==> src/rtl/sensor_adc_sampler.sv <==
// sensor_adc_sampler
//   Periodically reads both channels of an MCP3002-style 10-bit SPI ADC
//   (CH0 = soil moisture, CH1 = ambient light), holds the latest pair and
//   registers threshold flags for the irrigation controller.
//
// Ports
//   i_clk          system clock, rising edge
//   i_rst_n        asynchronous active-low reset
//   i_start        single-cycle request for an immediate conversion
//   i_m_thresh_1   moisture "dry" threshold
//   i_m_thresh_2   moisture "very dry" threshold
//   i_l_thresh     light "dark" threshold
//   i_adc_miso     ADC serial data out
//   o_adc_sclk     SPI clock, mode 0
//   o_adc_cs_n     ADC chip select, active low
//   o_adc_mosi     ADC command bit
//   o_moisture     last moisture code
//   o_light        last light code
//   o_m_dry        moisture < i_m_thresh_1
//   o_m_very_dry   moisture < i_m_thresh_2
//   o_l_dark       light < i_l_thresh
//   o_sample_valid one-cycle pulse when readings and flags update
//   o_busy         high from trigger acceptance until sample_valid

module sensor_adc_sampler #(
    parameter int unsigned CLK_DIV       = 4,
    parameter int unsigned SAMPLE_PERIOD = 1000000
) (
    input  logic       i_clk,
    input  logic       i_rst_n,
    input  logic       i_start,
    input  logic [9:0] i_m_thresh_1,
    input  logic [9:0] i_m_thresh_2,
    input  logic [9:0] i_l_thresh,
    input  logic       i_adc_miso,
    output logic       o_adc_sclk,
    output logic       o_adc_cs_n,
    output logic       o_adc_mosi,
    output logic [9:0] o_moisture,
    output logic [9:0] o_light,
    output logic       o_m_dry,
    output logic       o_m_very_dry,
    output logic       o_l_dark,
    output logic       o_sample_valid,
    output logic       o_busy
);

    localparam int unsigned PerW = (SAMPLE_PERIOD > 1) ? $clog2(SAMPLE_PERIOD) : 1;
    localparam logic [PerW-1:0] PerLast = PerW'(SAMPLE_PERIOD - 1);
    localparam logic [7:0]      DivLast = 8'(CLK_DIV - 1);

    typedef enum logic [2:0] {
        StIdle,
        StCsSetup,
        StShift,
        StCsHold,
        StGap,
        StUpdate
    } state_e;

    state_e            r_state;
    logic [7:0]        r_div_cnt;
    logic [3:0]        r_bit_cnt;    // SCLK period index; rising edge number is r_bit_cnt+1
    logic              r_ch;
    logic [9:0]        r_shift;
    logic [9:0]        r_ch0_data;
    logic [9:0]        r_ch1_data;
    logic [PerW-1:0]   r_period_cnt;
    logic              r_period_hit;
    logic              r_sclk;
    logic              r_cs_n;
    logic              r_mosi;
    logic [9:0]        r_moisture;
    logic [9:0]        r_light;
    logic              r_m_dry;
    logic              r_m_very_dry;
    logic              r_l_dark;
    logic              r_sample_valid;
    logic              r_busy;

    logic              w_trigger;
    logic              w_div_done;

    // Command word, MSB first: start, single-ended, channel, MSB-first; zeros after.
    function automatic logic cmd_bit(input logic [3:0] idx, input logic ch);
        case (idx)
            4'd0, 4'd1, 4'd3: cmd_bit = 1'b1;
            4'd2:             cmd_bit = ch;
            default:          cmd_bit = 1'b0;
        endcase
    endfunction

    assign w_trigger  = (r_state == StIdle) && (i_start || r_period_hit);
    assign w_div_done = (r_div_cnt == DivLast);

    always_ff @(posedge i_clk or negedge i_rst_n) begin
        if (!i_rst_n) begin
            r_state        <= StIdle;
            r_div_cnt      <= '0;
            r_bit_cnt      <= '0;
            r_ch           <= 1'b0;
            r_shift        <= '0;
            r_ch0_data     <= '0;
            r_ch1_data     <= '0;
            r_period_cnt   <= '0;
            r_period_hit   <= 1'b0;
            r_sclk         <= 1'b0;
            r_cs_n         <= 1'b1;
            r_mosi         <= 1'b0;
            r_moisture     <= '0;
            r_light        <= '0;
            r_m_dry        <= 1'b0;
            r_m_very_dry   <= 1'b0;
            r_l_dark       <= 1'b0;
            r_sample_valid <= 1'b0;
            r_busy         <= 1'b0;
        end else begin
            r_sample_valid <= 1'b0;
            case (r_state)
                StIdle: begin
                    if (w_trigger) begin
                        r_state      <= StCsSetup;
                        r_cs_n       <= 1'b0;
                        r_sclk       <= 1'b0;
                        r_mosi       <= 1'b1;
                        r_busy       <= 1'b1;
                        r_div_cnt    <= '0;
                        r_bit_cnt    <= '0;
                        r_ch         <= 1'b0;
                        r_period_cnt <= '0;
                        r_period_hit <= 1'b0;
                    end else begin
                        if (r_period_cnt != PerLast) begin
                            r_period_cnt <= r_period_cnt + PerW'(1);
                        end
                        // Registered expiry: the trigger is taken the cycle after the
                        // counter sits at its terminal value.
                        r_period_hit <= (r_period_cnt == PerLast);
                    end
                end

                StCsSetup: begin
                    if (w_div_done) begin
                        r_div_cnt <= '0;
                        r_state   <= StShift;
                    end else begin
                        r_div_cnt <= r_div_cnt + 8'd1;
                    end
                end

                StShift: begin
                    if (!w_div_done) begin
                        r_div_cnt <= r_div_cnt + 8'd1;
                    end else begin
                        r_div_cnt <= '0;
                        if (!r_sclk) begin
                            r_sclk <= 1'b1;
                            // Edges 6..15 carry D9..D0; null bit and edge 16 are skipped.
                            if ((r_bit_cnt >= 4'd5) && (r_bit_cnt <= 4'd14)) begin
                                r_shift <= {r_shift[8:0], i_adc_miso};
                            end
                        end else begin
                            r_sclk <= 1'b0;
                            if (r_bit_cnt == 4'd15) begin
                                r_state <= StCsHold;
                                r_mosi  <= 1'b0;
                                if (r_ch) begin
                                    r_ch1_data <= r_shift;
                                end else begin
                                    r_ch0_data <= r_shift;
                                end
                            end else begin
                                r_bit_cnt <= r_bit_cnt + 4'd1;
                                r_mosi    <= cmd_bit(r_bit_cnt + 4'd1, r_ch);
                            end
                        end
                    end
                end

                StCsHold: begin
                    if (w_div_done) begin
                        r_div_cnt <= '0;
                        r_cs_n    <= 1'b1;
                        r_state   <= StGap;
                    end else begin
                        r_div_cnt <= r_div_cnt + 8'd1;
                    end
                end

                StGap: begin
                    if (w_div_done) begin
                        r_div_cnt <= '0;
                        if (!r_ch) begin
                            r_ch      <= 1'b1;
                            r_bit_cnt <= '0;
                            r_cs_n    <= 1'b0;
                            r_mosi    <= 1'b1;
                            r_state   <= StCsSetup;
                        end else begin
                            // Flags come from the shadows so they change with the readings.
                            r_moisture     <= r_ch0_data;
                            r_light        <= r_ch1_data;
                            r_m_dry        <= (r_ch0_data < i_m_thresh_1);
                            r_m_very_dry   <= (r_ch0_data < i_m_thresh_2);
                            r_l_dark       <= (r_ch1_data < i_l_thresh);
                            r_sample_valid <= 1'b1;
                            r_state        <= StUpdate;
                        end
                    end else begin
                        r_div_cnt <= r_div_cnt + 8'd1;
                    end
                end

                StUpdate: begin
                    r_busy  <= 1'b0;
                    r_ch    <= 1'b0;
                    r_state <= StIdle;
                end

                default: begin
                    r_state <= StIdle;
                end
            endcase
        end
    end

    assign o_adc_sclk     = r_sclk;
    assign o_adc_cs_n     = r_cs_n;
    assign o_adc_mosi     = r_mosi;
    assign o_moisture     = r_moisture;
    assign o_light        = r_light;
    assign o_m_dry        = r_m_dry;
    assign o_m_very_dry   = r_m_very_dry;
    assign o_l_dark       = r_l_dark;
    assign o_sample_valid = r_sample_valid;
    assign o_busy         = r_busy;

endmodule

==> config.mk <==
export PLATFORM = ihp-sg13g2
export DESIGN_NAME = sensor_adc_sampler
export DESIGN_NICKNAME = d
export VERILOG_FILES = /design/src/rtl/sensor_adc_sampler.sv
export SDC_FILE = /design/constraint.sdc
export NUM_CORES = 1
export LEC_CHECK = 0
export BUFFER_PORTS_ARGS = -buffer_cell sg13g2_buf_2
export CAP_MARGIN = 20
export CORE_MARGIN = 20
export CORE_UTILIZATION = 58
export DETAILED_ROUTE_END_ITERATION = 12
export HOLD_SLACK_MARGIN = 0.06
export PLACE_DENSITY = 0.8
export SYNTH_ARGS = -nofsm -noshare
export SYNTH_HDL_FRONTEND = slang
export SYNTH_SLANG_ARGS = --single-unit
==> constraint.sdc <==
create_clock -name i_clk -period 1.6 [get_ports i_clk]
set_input_delay 0 -clock i_clk [delete_from_list [all_inputs] [get_ports i_clk]]
set_output_delay 0 -clock i_clk [all_outputs]
set_load 0.02 [all_outputs]
==> results of run 1 <==
stage by stage:
stage	util, %	power (uW)	setup slack [ps]
3_5_place_dp	65.4	4540	89.8
2_1_floorplan	-	4320	310
3_3_place_gp	65.4	4500	176
6_report	69.4	5840	107
4_1_cts	69.3	5860	65.2
5_1_grt	69.4	6060	31.4
cell usage after synthesis, drive strengths merged:
cell / number
and4: 3
inv: 31
a221oi: 9
dfrbpq: 95
a21o: 5
or2: 5
buf: 22
xor2: 16
nand3b: 4
a21oi: 20
nor3: 13
nor2: 44
xnor2: 6
and3: 3
nand2b: 15
nor2b: 11
and2: 5
a22oi: 10
nand4: 12
mux2: 34
or4: 3
nand3: 17
nor4: 4
nand2: 57
o21ai: 55
cells by family after synthesis:
group	count (synthesis)	synth area share, %
and+or+nand+nor	196	19.7
AOI/OAI and AO/OA	99	11.4
DFF	95	53.4
buffers and inverters	53	4.79
muxes	34	7.07
xor gates and xnor gates	22	3.66
how the worst max path moves through the flow:
stage	end	startpoint	slack [ps]	cells after the start
finish	r_ch1_data[7]$_DFFE_PN0P_	r_div_cnt[5]$_DFFE_PN0P_	110	7
global route	r_ch0_data[7]$_DFFE_PN0P_	r_div_cnt[5]$_DFFE_PN0P_	30	9
CTS	r_ch0_data[7]$_DFFE_PN0P_	r_div_cnt[5]$_DFFE_PN0P_	70	9
detailed placement	r_ch0_data[7]$_DFFE_PN0P_	r_div_cnt[5]$_DFFE_PN0P_	90	9
global placement	r_ch0_data[6]$_DFFE_PN0P_	r_div_cnt[5]$_DFFE_PN0P_	180	9
floorplan	r_period_cnt[19]$_DFFE_PN0P_	r_period_cnt[0]$_DFFE_PN0P_	310	7
per-layer routing:
layer | routed length (um) | vias to the layer above | part of all wire, % | track usage, %
Metal1 | - | 2020 | - | -
Metal2 | 8090 | 1761 | 56 | 19.5
Metal3 | 6040 | 76 | 42 | 11.5
Metal4 | 325 | 0 | 2.2 | 0
Metal5 | 0 | - | 0 | 0
power by group through the flow:
| stage | Sequential, uW | Clock [uW] | Combinational [uW] |
|---|---|---|---|
| floorplan | 3630 | 0 | 697 |
| global placement | 3670 | 0 | 830 |
| detailed placement | 3680 | 0 | 858 |
| CTS | 3640 | 1340 | 876 |
| global route | 3660 | 1420 | 982 |
| finish | 3650 | 1320 | 877 |
final cells by class:
| cell class | instances | share of cell area [%] |
|---|---|---|
| Clock buffer | 17 | 3.94 |
| Clock inverter | 1 | 0.0547 |
| Inverter | 31 | 1.70 |
| Multi-Input combinational cell | 351 | 36.7 |
| Sequential cell | 95 | 46.8 |
| Timing Repair Buffer | 116 | 10.9 |
what timing repair did:
action,in CTS,in global routing
hold endpoints to repair,12,0
gates resized for setup,0,1
hold buffers,10,0
setup endpoints to repair,0,3
setup buffers,0,2
worst max-delay path, stage by stage (launching register included):
cell and delay, ps:
dfrbpq_1 210, nor4_1 180, nor2b_2 160, and2_1 150
nand2_1 90, or4_1 320, buf_4 140, mux2_1 130
state kept, by name, indices dropped and copies added (netlist names), 3 cells and up:
| name | flops |
|---|---|
| o_light | 10 |
| r_ch1_data | 10 |
| r_period_cnt | 20 |
| o_moisture | 10 |
| r_state | 3 |
| r_shift | 10 |
| r_bit_cnt | 4 |
| r_ch0_data | 10 |
| r_div_cnt | 8 |
==> results_dict.tcl, run 1 <==
set metrics [dict create \
    outcome "finished, violations left" \
    violations "fanout limit" \
    drc 0 \
    clk_path_buf_depth 2 \
    grt_usage_pct 7.50 \
    dieArea_sq_mm 0.0264 \
    startpoint_type "flop" \
    drv_slew 0 \
    peakVddDrop_uv 8720 \
    overflow 0 \
    initial_utilization_pct 60.8 \
    nets 646 \
    cts_sinks 95 \
    synth_top_cells_by_area "dfrbpq_1 (53%), mux2_1 (7.1%), o21ai_1 (5.7%)" \
    place.gp.congestion 0.489 \
    syn_avg_cell_area_sq_um 17.5 \
    first_global_vias 3914 \
    dp_hpwl_um 11200 \
    pwr-share-comb_pct 15.0 \
    power_frac_clock_pct 22.5 \
    mostFrequentLayoutCells "dfrbpq_1 (95), buf_2 (66), nand2_1 (57)" \
    fin_crit_ps 1490 \
    insertedDiodeCount 0 \
    r2r_cells 7 \
    num-fill-cells 661 \
    synth_warnings 1 \
    io_buffers 61 \
    crit_arrival_ps 1710 \
    multiInputGateArea_sq_mm 0.00365 \
    antenna_found_initial 0 \
    finalSetupTns_ps 0 \
    num_rows 31 \
    layoutNonFillerInstCount 611 \
    nWellTaps 0 \
    yosys_register_bits 95 \
    hold_ws_ps 88.7 \
    drv_fanout 1 \
    numCtsBuffers 17 \
    slew-limit-headroom_pct 87.9 \
    area_delta_synth_final_pct 14.1 \
    yosys.area.top_type_share_pct 53.4 \
    core_area_sq_mm 0.0143 \
    worstPathRequired_ps 1820 \
    drive_above_1_share_pct 16.2 \
    h-tree-depth 4 \
    drt_wl_total_um 14500 \
    fmax_ghz 0.670 \
    p_per_area_mw_per_mm2 587 \
    ant_nets 0 \
    hold_depth 4 \
    skew_ps 10.8 \
    rsz0062_at_grt "false" \
    ios 62 \
    p_sw_uw 1230 \
    dp.cells 581 \
    die_w_um 163 \
    synth_area_sq_mm 0.00872 \
    reg2reg_from "r_div_cnt[5]$_DFFE_PN0P_" \
    crit-reg2reg-capture "r_ch1_data[7]$_DFFE_PN0P_" \
    grt_max_degree 17 \
    hold_class "primary input to flop" \
    power.leakage_uw 0.336 \
    clk_pin_slew_worst_paths_ps 30 \
    insertion_delay_ps 340 \
    switching_share_pct 21.0 \
    tightest_slew_ps 304 \
    cts_tree "built" \
    cp-end-kind "flop" \
    ff_latch_area_sq_mm 0.00465 \
    vias 3857 \
    vias_per_cell 6.31 \
    ys_seq_area_share_pct 53.4 \
    final_common_cell "dfrbpq_1" \
    power_frac_seq_pct 62.4 \
    max_cap_viol_count 0 \
    hold-path-endpoint "o_m_dry$_DFFE_PN0P_" \
    yosysUniqueCellTypes 36 \
    r2r_setup_slack_ps 110 \
    stdcell_area_sq_mm 0.00995 \
    drt_iter0_drc 184 \
    place_area_sq_mm 0.00937 \
    finalSetupViolCount 0 \
    synth_nets 533 \
    hp-start "i_m_thresh_1[8]" \
    netlist_instances 499 \
    fin_crit_sh_pct 93.3 \
    wl_per_cell_um 23.7 \
    worstPathMaxFanout 6 \
    hold_violations 0 \
    path_class "flop to flop" \
    die_y_um 163 \
    synth_area_leader_cell "dfrbpq_1" \
    drt_first_pass_iters 5 \
    grt_pass1_wl_um 23300 \
    cts_root_buf "buf_4" \
    internal_power_uw 4610 \
]
Power figures use the tool's default switching activity.
==> run 2, diff against run 1 <==
--- a/config.mk
+++ b/config.mk
@@ -10,6 +10,7 @@
 export CORE_MARGIN = 20
 export CORE_UTILIZATION = 58
 export DETAILED_ROUTE_END_ITERATION = 12
+export GPL_TIMING_DRIVEN = 0
 export HOLD_SLACK_MARGIN = 0.06
 export PLACE_DENSITY = 0.8
 export SYNTH_ARGS = -nofsm -noshare
==> results_dict.tcl, run 2 (synthesized netlist as in run 1, its figures left out) <==
set metrics [dict create \
    outcome "finished, violations left" \
    violations "fanout limit" \
    path_class "flop to flop" \
    switching_share_pct 21.5 \
    nWellTaps 0 \
    vias 4005 \
    crit_arrival_ps 1720 \
    skew_ps 3.24 \
    die_y_um 163 \
    worstSetupPathDepth 13 \
    cts_root_buf "buf_4" \
    reg2reg_from "r_div_cnt[7]$_DFFE_PN0P_" \
    die_w_um 163 \
    peakVddDrop_uv 7720 \
    num_rows 31 \
    internal_power_uw 4750 \
    r2r_cells 13 \
    startpoint_type "flop" \
    clk_pin_slew_worst_paths_ps 30 \
    dieArea_sq_mm 0.0264 \
    initial_utilization_pct 60.8 \
    dp.cells 594 \
    fin_crit_sh_pct 93.9 \
    h-tree-depth 4 \
    ant_nets 0 \
    crit-reg2reg-capture "o_m_very_dry$_DFFE_PN0P_" \
    drc 0 \
    hold_class "primary input to flop" \
    power_frac_clock_pct 21.9 \
    worstPathCellList "nor4_2 > nor2b_2 > and2_2 > buf_8 > buf_8 > nand3_1 > buf_1 > buf_1 > buf_1 > buf_1 > buf_1 > inv_2 > mux2_1" \
    p_sw_uw 1300 \
    p_per_area_mw_per_mm2 588 \
    clk_path_buf_depth 2 \
    largest_reg_flops 20 \
    cts_sinks 95 \
    core_area_sq_mm 0.0143 \
    ios 62 \
    grt_usage_pct 8.25 \
    overflow 0 \
    critPathMaxStageDelay_ps 200 \
    insertedDiodeCount 0 \
    r2r_setup_slack_ps 100 \
    power.leakage_uw 0.317 \
    cts_tree "built" \
    dp_hpwl_um 12200 \
    critical_path.startpoint "r_div_cnt[7]$_DFFE_PN0P_" \
    worst_path_most_repeated_cell "buf_1" \
    io_buffers 61 \
    finalSetupViolCount 0 \
    total_power_uw 6050 \
    power_frac_seq_pct 59.6 \
    mostFrequentLayoutCells "dfrbpq_1 (91), buf_2 (70), nand2_1 (56)" \
    wl_per_cell_um 25.3 \
    cp-end-kind "flop" \
    place.gp.congestion 0.489 \
    pwr-share-comb_pct 18.5 \
    max_cap_viol_count 0 \
    vias_per_cell 6.32 \
    grt_max_degree 17 \
    drv_fanout 1 \
    drv_slew 0 \
    final_common_cell "dfrbpq_1" \
    layoutNonFillerInstCount 634 \
    antenna_found_initial 0 \
    cp_slowest_cell "dfrbpq_2" \
    numCtsBuffers 17 \
    area_delta_synth_final_pct 17.9 \
    nets 669 \
    insertion_delay_ps 340 \
    cp_num_buf_inv 8 \
    tightest_slew_ps 292 \
    worstPathMaxFanout 8 \
    hold_violations 0 \
    grt_pass1_wl_um 25300 \
    drt_iter0_drc 266 \
    drt_wl_total_um 16000 \
    fin_crit_ps 1500 \
    worstPathRequired_ps 1820 \
    first_global_vias 3990 \
    top_register "r_period_cnt" \
    drt_first_pass_iters 4 \
    hold_ws_ps 70.6 \
    slew-limit-headroom_pct 88.3 \
    fmax_ghz 0.666 \
    drive_above_1_share_pct 19.4 \
    endpoint "o_m_very_dry$_DFFE_PN0P_" \
    cpLargestDelayFamily "buffers and inverters" \
]
## run 2: changes by cell type in the layout (fill, tap and decap cells not counted), moves of 3 or more
| cell | change |
|---|---|
| buf_1 | +10 |
| buf_2 | +4 |
| buf_4 | +3 |
| buf_8 | +7 |
| dfrbpq_1 | -4 |
| dfrbpq_2 | +4 |
## run 2: routing by layer
| metal | routed length, um | vias to the layer above | GRT usage, % |
|---|---|---|---|
| Metal5 | 0 | - | 0 |
| Metal4 | 534 | 0 | 0 |
| Metal3 | 6410 | 103 | 11.7 |
| Metal2 | 9080 | 1828 | 22.6 |
| Metal1 | - | 2074 | - |
## run 2: worst min path at each step
stage	slack [ps]	cells past startpoint	startpoint	endpoint
floorplan	100	0	i_rst_n	o_adc_cs_n$_DFFE_PN1P_
global placement	210	2	i_adc_miso	r_shift[0]$_DFFE_PN0P_
detailed placement	210	2	i_adc_miso	r_shift[0]$_DFFE_PN0P_
CTS	70	4	i_m_thresh_1[8]	o_m_dry$_DFFE_PN0P_
global route	80	4	i_m_thresh_1[8]	o_m_dry$_DFFE_PN0P_
finish	70	4	i_m_thresh_1[8]	o_m_dry$_DFFE_PN0P_
## run 2: power groups by stage
stage / Clock, uW / Sequential, uW / Combinational [uW]
after floorplan: 0 / 3630 / 697
after CTS: 1340 / 3600 / 1060
after global routing: 1430 / 3620 / 1230
after global placement: 0 / 3630 / 920
final: 1320 / 3600 / 1120
after detailed placement: 0 / 3640 / 1010
## run 2: metrics by stage
stage,cell area (sq um),worst slack [ps],TNS [ps],util [%]
6_report,10300,97.9,0,71.7
5_1_grt,10300,-1.73,-1.86,71.7
4_1_cts,10200,6.42,0,70.9
3_5_place_dp,9520,-302,-4920,66.4
3_3_place_gp,9270,157,0,64.7
2_1_floorplan,8720,310,0,-
## run 2: final cells by class
type	count	area, sq um
repair buffers	117	1110
clock inverters	1	5.44
inverters	31	171
flip-flops and latches	95	4660
clock buffers	17	392
fillers	663	4060
multi-input cells	351	3670
plain buffers	22	269
## run 2: worst min-delay path, delay by kind of cell
| family | cells | cell delay, ps |
|---|---|---|
| compound gates | 2 | 190 |
| buf+inv | 1 | 60 |
| mux | 1 | 90 |
## run 2: repair_timing
action | in CTS | in global routing
setup buffers | 8 | 5
gates resized for setup | 12 | 16
pin swaps | 1 | 4
endpoints found under the setup margin | 39 | 52
hold endpoints to repair | 8 | 0
hold buffers | 9 | 0
==> run 3, diff against run 2 <==
--- a/config.mk
+++ b/config.mk
@@ -5,6 +5,7 @@
 export SDC_FILE = /design/constraint.sdc
 export NUM_CORES = 1
 export LEC_CHECK = 0
+export ABC_AREA = 1
 export BUFFER_PORTS_ARGS = -buffer_cell sg13g2_buf_2
 export CAP_MARGIN = 20
 export CORE_MARGIN = 20
==> results_dict.tcl, run 3 <==
set metrics [dict create \
    finalSetupViolCount 0 \
    hold_violations 0 \
    nets 727 \
    stdcell_area_sq_mm 0.0101 \
    nWellTaps 0 \
    startpoint_type "flop" \
    path_class "flop to flop" \
    num-fill-cells 630 \
    synthFlopType "dfrbpq_1" \
    fmax_ghz 0.679 \
    syn_avg_cell_area_sq_um 15.1 \
    hold_class "primary input to async pin" \
    fin_crit_sh_pct 92.0 \
    clk_path_buf_depth 2 \
    cts_root_buf "buf_4" \
    p_per_area_mw_per_mm2 593 \
    reg2reg_from "r_state[0]$_DFFE_PN0P_" \
    cts_tree "built" \
    worstPathMaxFanout 8 \
    rsz0062_at_grt "false" \
    grt_pass1_wl_um 25200 \
    synth_nets 593 \
    clk_pin_slew_worst_paths_ps 40 \
    dp.cells 650 \
    cp_slowest_cell "dfrbpq_2" \
    dieArea_sq_mm 0.0258 \
    grt_max_degree 17 \
    top_register "r_period_cnt" \
    overflow 0 \
    fin_crit_ps 1470 \
    synth_top_cells_by_area "dfrbpq_1 (55%), nand2_1 (9.0%), o21ai_1 (7.9%)" \
    drt_first_pass_iters 4 \
    worstPathCellList "nor2_2 > inv_2 > nor2_2 > o21ai_1 > buf_4 > inv_4 > buf_4 > nor3_1 > nand2_2 > nand2_2 > inv_4 > buf_4 > nand2_2 > nor2_2 > nand2_2 > nand2_1 > a21oi_1" \
    initial_utilization_pct 59.9 \
    place.gp.congestion 0.537 \
    grt_usage_pct 8.28 \
    die_y_um 161 \
    numCtsBuffers 17 \
    num_rows 31 \
    violations "fanout limit" \
    die_w_um 161 \
    cp-end-kind "flop" \
    drt_iter0_drc 201 \
    skew_ps 5.09 \
    cp_num_buf_inv 6 \
    synth.most_common_cell "nand2_1" \
    ys_seq_area_share_pct 55.1 \
    final_common_cell "nand2_1" \
    yosysUniqueCellTypes 30 \
    critical_path.startpoint "r_state[0]$_DFFE_PN0P_" \
    synth_area_sq_mm 0.00845 \
    first_global_vias 4153 \
    place_area_sq_mm 0.00922 \
    worst_path_most_repeated_cell "nand2_2" \
    synth_area_leader_cell "dfrbpq_1" \
    cts_sinks 95 \
    fin_ws_ps 128 \
    drive_above_1_share_pct 19.4 \
    pre_cts_slack_ps -258 \
    ios 62 \
    yosys.area.top_type_share_pct 55.1 \
    drc 0 \
    mostFrequentLayoutCells "nand2_1 (102), inv_1 (96), dfrbpq_1 (91)" \
    insertedDiodeCount 0 \
    insertion_delay_ps 330 \
    wl_per_cell_um 23.1 \
    max_cap_viol_count 0 \
    largest_reg_flops 20 \
    io_buffers 61 \
    finalSetupTns_ps 0 \
    cpLargestDelayFamily "simple AND/OR/NAND/NOR gates" \
    vias 4148 \
    drv_slew 0 \
    slew-limit-headroom_pct 89.7 \
    h-tree-depth 4 \
    tightest_slew_ps 259 \
    outcome "finished, violations left" \
    antenna_found_initial 0 \
    peakVddDrop_uv 14200 \
    worstPathRequired_ps 1820 \
    drv_fanout 1 \
    power.leakage_uw 0.319 \
    netlist_instances 559 \
    synth_warnings 1 \
    area_delta_synth_final_pct 19.2 \
    ant_nets 0 \
    core_area_sq_mm 0.0141 \
    layoutNonFillerInstCount 692 \
    critPathMaxStageDelay_ps 200 \
    drt_wl_total_um 16000 \
    vias_per_cell 5.99 \
    dp_hpwl_um 12100 \
    yosys_register_bits 95 \
    synthTopCellsByCount "nand2_1 (105), inv_1 (96), dfrbpq_1 (95)" \
    crit_arrival_ps 1690 \
]
[run 3: changes by cell type after synthesis, sizes merged, moves of 16 or more]
cell and delta:
nand2 +54, inv +70, xor2 -16, o21ai +19
mux2 -30, nor3 +18
[run 3: area by class of cell]
class	count	area (sq um)	share of cell area, %
buffer	14	136	1.35
sequential	95	4660	46.3
timing repair buffer	115	1180	11.7
clock buffer	17	392	3.89
inverter	101	568	5.64
multi-input combinational	349	3130	31.1
clock inverter	1	5.44	0.0540
[run 3: through the flow]
step	power [uW]	hold slack, ps	util (%)
CTS	5930	178	70.4
floorplan	4270	97.0	-
detailed placement	4560	206	65.3
global placement	4500	201	63.8
finish	5970	178	71.4
global route	6200	189	71.4
[run 3: worst paths after layout]
kind / end / slack [ps] / cells after the start
max in group asynchronous: r_ch1_data[1]$_DFFE_PN0P_ / 710 / 6
min in group i_clk: o_m_very_dry$_DFFE_PN0P_ / 240 / 4
worst min register to register: o_light[7]$_DFFE_PN0P_ / 290 / 2
worst min-delay path: o_moisture[8]$_DFFE_PN0P_ / 180 / 3
worst max register to register: r_period_cnt[12]$_DFFE_PN0P_ / 130 / 17
worst max-delay path: r_period_cnt[12]$_DFFE_PN0P_ / 130 / 17
[run 3: layer usage]
layer / global-route usage (%) / up-vias / routed length, um
Metal5: 0 / - / 7
Metal1: - / 2160 / -
Metal4: 0.0703 / 2 / 439
Metal2: 22.0 / 1884 / 8920
Metal3: 12.3 / 102 / 6650
[run 3: logic make-up (layout without fill, tap and decap cells)]
group           count (synthesis)  count (layout)  synth area share, %
buf+inv                       115             248                 8.12
xor+xnor                        1               1                0.172
flops                          95              95                 55.1
compound gates                116             116                 13.0
simple gates                  228             228                 22.8
mux                             4               4                0.859
[run 3: timing repair]
item / in CTS / in global routing
pin swaps: 2 / 8
resized for setup: 6 / 25
setup endpoints to repair: 32 / 59
cloned: 0 / 0
hold endpoints to repair: 12 / 0
setup buffers: 3 / 4
hold buffers: 17 / 0
[run 3: report_power, final]
part	switching (uW)	internal, uW
sequential	110	3520
combinational	621	408
clock	558	756
[run 3: tightest hold or removal path, stage by stage]
cell and delay, ps:
buf_2 50, buf_1 120, buf_1 200
